===== src/rtl/data_mem_pkg.sv =====
// Shared definitions for the byte-addressed data memory / load-store unit.
package data_mem_pkg;

    // RV32 load/store width codes carried in funct3
    localparam logic [2:0] F3_B  = 3'b000;
    localparam logic [2:0] F3_H  = 3'b001;
    localparam logic [2:0] F3_W  = 3'b010;
    localparam logic [2:0] F3_BU = 3'b100;
    localparam logic [2:0] F3_HU = 3'b101;

    typedef enum logic {CLEAR, READY} state_t;

    // Ceiling log2, constant-evaluable; clog2(1) = 0
    function automatic int unsigned clog2(input int unsigned value);
        int unsigned res;
        res = 0;
        for (int i = 0; i < 32; i++) begin
            if ((64'd1 << i) < 64'(value)) res = i + 1;
        end
        return res;
    endfunction

endpackage


===== src/rtl/data_mem_align.sv =====
// Combinational lane logic: store byte-enables and data replication, load
// lane extraction with sign/zero extension, and misaligned/illegal detection.
module data_mem_align
    import data_mem_pkg::*;
(
    input  logic        we,
    input  logic [1:0]  lane,
    input  logic [2:0]  funct3,
    input  logic [31:0] wdata,
    input  logic [31:0] rword,
    output logic [3:0]  be,
    output logic [31:0] wdata_lanes,
    output logic [31:0] load_data,
    output logic        bad
);

    logic [7:0]  byte_v;
    logic [15:0] half_v;

    assign byte_v = rword[{lane, 3'b000} +: 8];
    assign half_v = rword[{lane[1], 4'b0000} +: 16];

    // Decode width code into lane controls; anything not listed is illegal
    always_comb begin
        be          = 4'b0000;
        wdata_lanes = 32'd0;
        load_data   = 32'd0;
        bad         = 1'b0;
        if (we) begin
            case (funct3)
                F3_B: begin
                    be          = 4'b0001 << lane;
                    wdata_lanes = {4{wdata[7:0]}};
                end
                F3_H: begin
                    be          = lane[1] ? 4'b1100 : 4'b0011;
                    wdata_lanes = {2{wdata[15:0]}};
                    bad         = lane[0];
                end
                F3_W: begin
                    be          = 4'b1111;
                    wdata_lanes = wdata;
                    bad         = |lane;
                end
                default: bad = 1'b1;
            endcase
        end else begin
            case (funct3)
                F3_B:  load_data = {{24{byte_v[7]}}, byte_v};
                F3_BU: load_data = {24'd0, byte_v};
                F3_H: begin
                    load_data = {{16{half_v[15]}}, half_v};
                    bad       = lane[0];
                end
                F3_HU: begin
                    load_data = {16'd0, half_v};
                    bad       = lane[0];
                end
                F3_W: begin
                    load_data = rword;
                    bad       = |lane;
                end
                default: bad = 1'b1;
            endcase
        end
    end

endmodule


===== src/rtl/data_mem_lsu.sv =====
// Byte-addressed little-endian data memory with RV32 load/store semantics,
// valid/ready request, one-cycle registered response and a post-reset clear.
module data_mem_lsu
    import data_mem_pkg::*;
#(
    parameter int unsigned DEPTH_BYTES = 256,
    parameter int unsigned ADDR_W      = 32,
    parameter int unsigned XLEN        = 32
) (
    input  logic              clk,
    input  logic              rst,
    input  logic              req_valid,
    output logic              req_ready,
    input  logic              req_we,
    input  logic [ADDR_W-1:0] req_addr,
    input  logic [2:0]        req_funct3,
    input  logic [XLEN-1:0]   req_wdata,
    output logic              rsp_valid,
    output logic [XLEN-1:0]   rsp_rdata,
    output logic              rsp_err
);

    localparam int unsigned WORDS = DEPTH_BYTES / 4;
    localparam int unsigned IDX_W = (WORDS > 1) ? clog2(WORDS) : 1;

    state_t           state_q, state_d;
    logic [IDX_W-1:0] clr_idx_q, clr_idx_d;
    logic             clr_we;

    logic [31:0]      mem [WORDS];
    logic [IDX_W-1:0] word_idx;
    logic [31:0]      rd_word;

    logic             accept;
    logic             out_of_range;
    logic             code_err;
    logic             err;
    logic             st_we;
    logic [3:0]       store_be;
    logic [31:0]      store_data;
    logic [31:0]      load_data;

    logic             rsp_valid_q;
    logic [XLEN-1:0]  rsp_rdata_q;
    logic             rsp_err_q;

    assign req_ready    = (state_q == READY);
    assign accept       = req_valid && req_ready;
    assign word_idx     = IDX_W'(req_addr >> 2);
    assign rd_word      = mem[word_idx];
    assign out_of_range = (req_addr >= ADDR_W'(DEPTH_BYTES));
    assign err          = out_of_range || code_err;
    assign st_we        = accept && req_we && !err;

    data_mem_align u_align (
        .we          (req_we),
        .lane        (req_addr[1:0]),
        .funct3      (req_funct3),
        .wdata       (req_wdata[31:0]),
        .rword       (rd_word),
        .be          (store_be),
        .wdata_lanes (store_data),
        .load_data   (load_data),
        .bad         (code_err)
    );

    // Clear sweep walks every word once, then the block stays READY
    always_comb begin
        state_d   = state_q;
        clr_idx_d = clr_idx_q;
        clr_we    = 1'b0;
        case (state_q)
            CLEAR: begin
                clr_we    = 1'b1;
                clr_idx_d = clr_idx_q + 1'b1;
                if (clr_idx_q == IDX_W'(WORDS - 1)) begin
                    state_d   = READY;
                    clr_idx_d = '0;
                end
            end
            READY:   state_d = READY;
            default: state_d = CLEAR;
        endcase
    end

    // State and sweep counter; reset restarts the sweep from word 0
    always_ff @(posedge clk) begin
        if (!rst) begin
            state_q   <= CLEAR;
            clr_idx_q <= '0;
        end else begin
            state_q   <= state_d;
            clr_idx_q <= clr_idx_d;
        end
    end

    // Storage writes: clear sweep or byte-lane store; nothing while in reset
    always_ff @(posedge clk) begin
        if (rst) begin
            if (clr_we) begin
                mem[clr_idx_q] <= 32'd0;
            end else if (st_we) begin
                for (int i = 0; i < 4; i++) begin
                    if (store_be[i]) mem[word_idx][i*8 +: 8] <= store_data[i*8 +: 8];
                end
            end
        end
    end

    // Registered response: one-cycle pulse per accept, data zeroed otherwise
    always_ff @(posedge clk) begin
        if (!rst) begin
            rsp_valid_q <= 1'b0;
            rsp_rdata_q <= '0;
            rsp_err_q   <= 1'b0;
        end else begin
            rsp_valid_q <= accept;
            rsp_err_q   <= accept && err;
            rsp_rdata_q <= (accept && !req_we && !err) ? XLEN'(load_data) : '0;
        end
    end

    assign rsp_valid = rsp_valid_q;
    assign rsp_rdata = rsp_rdata_q;
    assign rsp_err   = rsp_err_q;

endmodule


===== config.mk =====
export PLATFORM = ihp-sg13g2
export DESIGN_NAME = data_mem_lsu
export DESIGN_NICKNAME = d
export VERILOG_FILES = /design/src/rtl/data_mem_pkg.sv /design/src/rtl/data_mem_align.sv /design/src/rtl/data_mem_lsu.sv
export SDC_FILE = /design/constraint.sdc
export NUM_CORES = 2
export LEC_CHECK = 0
export BUFFER_PORTS_ARGS = -buffer_cell sg13g2_buf_2
export CAP_MARGIN = 20
export CORE_MARGIN = 24
export CORE_UTILIZATION = 60
export CTS_BUF_LIST = sg13g2_buf_2
export DETAILED_ROUTE_END_ITERATION = 10
export GPL_TIMING_DRIVEN = 0
export PLACE_DENSITY_LB_ADDON = 0.3
export SETUP_SLACK_MARGIN = 0.3
export SYNTH_ARGS = -nofsm -noshare
export SYNTH_HDL_FRONTEND = slang
export SYNTH_SLANG_ARGS = --single-unit

===== constraint.sdc =====
create_clock -name clk -period 7.5 [get_ports clk]
set_clock_uncertainty 0.05 [all_clocks]
set_input_delay 2.25 -clock clk [delete_from_list [all_inputs] [get_ports clk]]
set_output_delay 2.25 -clock clk [all_outputs]
set_load 0.1 [all_outputs]

; ---- Yosys cells after proc, flatten, opt, wreduce, memory -nomap -nowiden
; Memory sizes are Yosys's and may differ from the RTL's.
; Cells that the tools add are included.
[word_totals]
regBits = 41
mem_bits_rw = 2048
in_bits = 71
output_inout_bits = 35
elab_cells = 72
memories = 1
[memory_table]
columns = name, words, width, rd, rd_clocked_by_memory_dff, write_ports, line_no
row1 = mem, 64, 32, 1, 0, 1, data_mem_lsu.sv:30  ; logic [31:0] mem [WORDS];
[classes]
n_addsub = 1
n_lt_le_gt_ge = 1
eq_ne = 5
shifts = 3
muxes = 38
bitwise_logic = 3
reduce_logical = 15
[op_table]
columns = cell, n
row1 = 32-bit one-hot mux with 5 select lines, 1
row2 = 32-bit one-hot mux with 3 select lines, 1
row3 = 32-bit two-way mux, 2
row4 = "32-bit by 9-bit >= comparator with 1-bit output, second input constant", 1
row5 = 32-bit OR reduction, 1
row6 = 32-bit by 6-bit indexed part select with 16-bit output, 1
row7 = 32-bit by 6-bit indexed part select with 8-bit output, 1
row8 = 1-bit two-way mux, 25
row9 = 4-bit two-way mux, 3
row10 = 6-bit two-way mux, 2
row11 = 4-bit one-hot mux with 3 select lines, 1
row12 = "6-bit by 1-bit adder with 6-bit output, second input constant", 1
row13 = "3-bit equality test, second input constant", 2
row14 = "6-bit equality test, second input constant", 1
row15 = 1-bit logical AND, 6
row16 = 1-bit one-hot mux with 3 select lines, 2
row17 = 2-bit OR reduction, 3
row18 = "1-bit by 2-bit left shift with 4-bit output, first input constant", 1
row19 = "3-bit by 1-bit equality test with 1-bit output, second input constant", 1
row20 = "3-bit by 2-bit equality test with 1-bit output, second input constant", 1
row21 = 3-bit logical NOT, 1
row22 = 1-bit NOT, 3
row23 = 3-bit OR reduction, 1
row24 = 1-bit logical NOT, 2
row25 = other kinds (2), 2

; ---- Depth between registers and ports, before layout
[depth]
depth_word = 13
depth_mapped = 17
depth_no_buf = 9

; ---- Cells and area by module
; Synthesis repeated with hierarchy kept, for this count alone.
[unflattened]
cells_unflattened = 6748
hier_area_um2 = 185247.6
[modules_own_cells]
columns = module, instances, cells_each, area_each_um2, seq_area_each_um2
row1 = data_mem_lsu, 1, 6514, 182983.6, 102337.6
row2 = data_mem_align, 1, 234, 2264.0, 0.0

; ---- Worst setup path after synthesis
; Ideal clock, no wire load.
[synth_timing]
path_kind = input to register
startpoint = in req_addr[4]
endpoint = reg rsp_rdata_q[1], in the netlist rsp_rdata[1]
setup_ns = 0.124
arrival_time_ns = 3.743
t_required_ns = 7.326
setup_slack_ns = 3.583
stages = 13
n_path_buf = 8
cell_sequence = buf_8 -> buf_16 -> buf_16 -> buf_16 -> buf_16 -> buf_8 -> buf_8 -> buf_4 -> mux4_1 -> mux4_1 -> mux4_1 -> a22oi_1 -> a21oi_1
[synth_via]
elab_chain_len = 6
word_cells_on_any_way = 10
classes_between = order compare (1) / shift (2) / mux (1) / bitwise (1) / reduce/logical (4) / memory (1)
[synth_rtl]
columns = element, line_no
row1 = from (decl), data_mem_lsu.sv:15  ; input logic [ADDR_W-1:0] req_addr,
row2 = branches (longest 6 deep; another with memory 64 x 32 bit), n/a
row3 = to (signal assigned), data_mem_lsu.sv:119  ; rsp_rdata_q <= (accept && !req_we && !err) ? XLEN'(load_data) : '0;
row4 = to (decl), data_mem_lsu.sv:44  ; logic [XLEN-1:0] rsp_rdata_q;
; Several ways; the timed one is not identified.
; A chain may end at the register's enable or synchronous reset.

; ---- Final worst setup path
[layout_timing]
startpoint = in req_addr[4]
endpoint = reg rsp_rdata_q[14], in the netlist rsp_rdata[14]
; The elaborated chain is that of the path after synthesis.

==> results.toml <==
[global_route]
grt_busiest_layer = "Metal2"
metal4_usage_pct = 6.143
use_metal3_pct = 30.53
antenna_found_initial = 12
grt_pass1_vias = 80200
use_metal2_pct = 40.40
grt_max_degree = 17
grt_pass1_wl_um = 776000
globalRouteTotalUtil_pct = 19.42
grt.overflow.total = 0

[cells_and_area]
num-fill-cells = 13660
register_area_mm2 = 0.1023
final_cell_mix = "nand2_1 (2232), o21ai_1 (2148), dfrbpq_1 (2089), tiehi (2089), buf_2 (963)"
nets = 12420
fin_cells = 12620
drive_gt1_share_pct = 15.45
multi_input_area_mm2 = 0.06607
fin_area_mm2 = 0.2175
syn2layout_area_growth_pct = 15.02
final_util_pct = 69.76
mostFrequentLayoutCell = "nand2_1"

[critical_path]
cp_slowest_cell = "buf_1"
cp.depth = 20
endpoint_kind = "flop"
crit_arrival_ns = 8.18
path_cells = "buf_8, buf_16, buf_1, buf_16, buf_1, buf_16, buf_1, buf_8, buf_1, buf_8, buf_1, buf_8, buf_1, mux4_1, mux4_1, a22oi_1, nand2_1, a22oi_1, nand2b_1, o21ai_1"
critPathMaxStageDelay_ns = 0.62
required_ns = 8.24
crit_fanout = 8
worstRegToRegCells = 18
r2r_start = "req_ready"
cp_common_cell = "buf_1"
start_kind = "input port"
worst-path-buf-inv = 13
critPathTopFamily = "buffers and inverters"
rrSetupSlack_ns = 3.65
crit_start = "req_addr[4]"
path_class = "in2reg"

[synth]
ys_seq_area_share_pct = 54.11
syn_area_per_cell_um2 = 21.39
netlist_area_mm2 = 0.1891
synthCells = 8843
ys_ff_latch = 2089
synthDistinctLibCells = 40
yosys_warnings = 1

[floorplan]
taps = 0
start_util_pct = 60.66
rows = 147
fp.dieH_um = 609.4
io-pin-count = 106
die_x_um = 609.4
die-area_mm2 = 0.3714
core_area_mm2 = 0.3118

[detailed_routing]
remaining_drc_errors = 0
avgViaCountPerCell = 6.751
ant_nets = 0
drtPass1Iterations = 7
first_iter_violations = 9553
avgRoutedWirePerCell_um = 45.96
wirelength_um = 580000
num_vias = 85200

[min_path]
holdPathStages = 2
min_path_type = "reg2reg"
worstHoldStart = "mem[22][13]"

[place]
dp_cells = 11720
dpl-instance-area_mm2 = 0.2102
io_buffers = 93
place_hpwl_um = 460100
place_congestion = 0.6073

[clocking]
clock_latency_ns = 1.04
numClockSinks = 2089
cts_tree = "built"
cts_root_buffer = "buf_2"
cts_setup_buffers = 0
clockBufferDepth = 4
cts_inserted_buffers = 629
ctsHoldBuffers = 0
clkTransAtPathRegs_ns = 0.06
htree_levels = 7

[sta]
finalSetupTns_ns = 0
setup_viol = 0
slew_headroom_pct = 60.69
min_period_ns = 7.433
rsz0062_at_grt = "false"
tightest_slew_ns = 0.9856
drv_fanout = 1
fin_crit_sh_pct = 99.11
hold_viol = 0
clock.fmax_mhz = 134.5
finalMaxSlewViolations = 0

[outcome]
violations = "fanout limit"
status = "complete, but fails checks"

[power_and_ir_drop]
p_leak_uw = 7.269
power_uw = 21070
vdd_drop_max_mv = 6.104
power.density_mw_per_mm2 = 96.85

[run]
cap_viol_max_count = 0
worst min-delay path, stage by stage, from the launching register on:
cell,delay (ns)
dfrbpq_1,0.19
nand2_1,0.03
o21ai_1,0.04
state kept, by name (all words and copies together), names as in the netlist:
register	flops
mem	2048
req_ready	1
rsp_valid	1
clr_idx_q	6
rsp_err	1
rsp_rdata	32
per-layer routing:
metal	wire length [µm]	up-vias
Metal1	-	38010
Metal3	247800	5843
Metal2	232600	40560
Metal5	19280	-
Metal4	80400	795
area by class of cell:
cell class / count / area share (%)
flip-flops and latches: 2089 / 47.05
tie cells: 2089 / 6.970
inverters: 17 / 0.04838
multi-input cells: 5680 / 30.38
clock buffers: 657 / 2.740
diodes: 7 / 0.01752
repair buffers: 791 / 2.733
clock inverters: 234 / 0.5997
plain buffers: 1056 / 9.467
cells by family (layout without fill, tap and decap cells):
| logic type | count (synthesis) | after routing | share of synthesized area, % |
|---|---|---|---|
| AO/OA/AOI/OAI | 2278 | 2278 | 11.02 |
| other | 1 | 2096 | 0.003838 |
| XOR/XNOR | 4 | 4 | 0.03070 |
| multiplexers | 686 | 686 | 12.76 |
| AND/OR/NAND/NOR | 2712 | 2712 | 11.13 |
| flip-flops | 2089 | 2089 | 54.11 |
| buffers and inverters | 1073 | 2755 | 10.94 |
metrics by stage:
step | hold slack (ns) | setup slack [ns]
after floorplan | 0.2117 | 3.583
after global placement | 0.2202 | 2.411
after detailed placement | 0.2251 | -1.121
after CTS | 0.2383 | 0.3289
after global routing | 0.2485 | 0.3804
final | 0.2385 | 0.06683
synthesized netlist by cell type, drive strengths merged:
| cell | instances | area [µm²] |
|---|---|---|
| nand2b | 40 | 368.3 |
| xor2 | 2 | 29.03 |
| nand3b | 8 | 101.6 |
| nor2b | 27 | 248.6 |
| a21oi | 73 | 711.2 |
| tiehi | 1 | 7.258 |
| a21o | 6 | 76.20 |
| nand3 | 27 | 244.9 |
| mux2 | 101 | 1833 |
| buf | 1056 | 20590 |
| a22oi | 46 | 499.0 |
| or4 | 2 | 29.03 |
| dfrbpq | 2089 | 102300 |
| nor2 | 83 | 609.6 |
| nor3 | 20 | 188.7 |
| inv | 17 | 105.2 |
| nand4 | 17 | 185.1 |
| or3 | 1 | 12.70 |
| o21ai | 2148 | 19490 |
| or2 | 6 | 54.43 |
| nor4 | 31 | 468.1 |
| nand2 | 2428 | 18330 |
| and2 | 21 | 190.5 |
| mux4 | 585 | 22290 |
| xnor2 | 2 | 29.03 |
| a221oi | 5 | 72.58 |
| and3 | 1 | 12.70 |
timing repair:
item                                   in CTS  in global routing
endpoints found under the hold margin       0                  0
setup endpoints to repair                   5                  2
pin swaps                                   0                  0
gates resized for setup                     1                  1
final timing paths:
| kind | end |
|---|---|
| hold / removal | mem[22][13] |
| setup reg to reg | mem[40][4] |
| setup / recovery | rsp_rdata[14] |
| hold reg to reg | mem[22][13] |
where the power goes:
group	internal [µW]	switching [µW]
Sequential	15000	0.220
Combinational	518	710
Clock	1820	3060
Total	17300	3770
(Power assumes the default switching activity.)
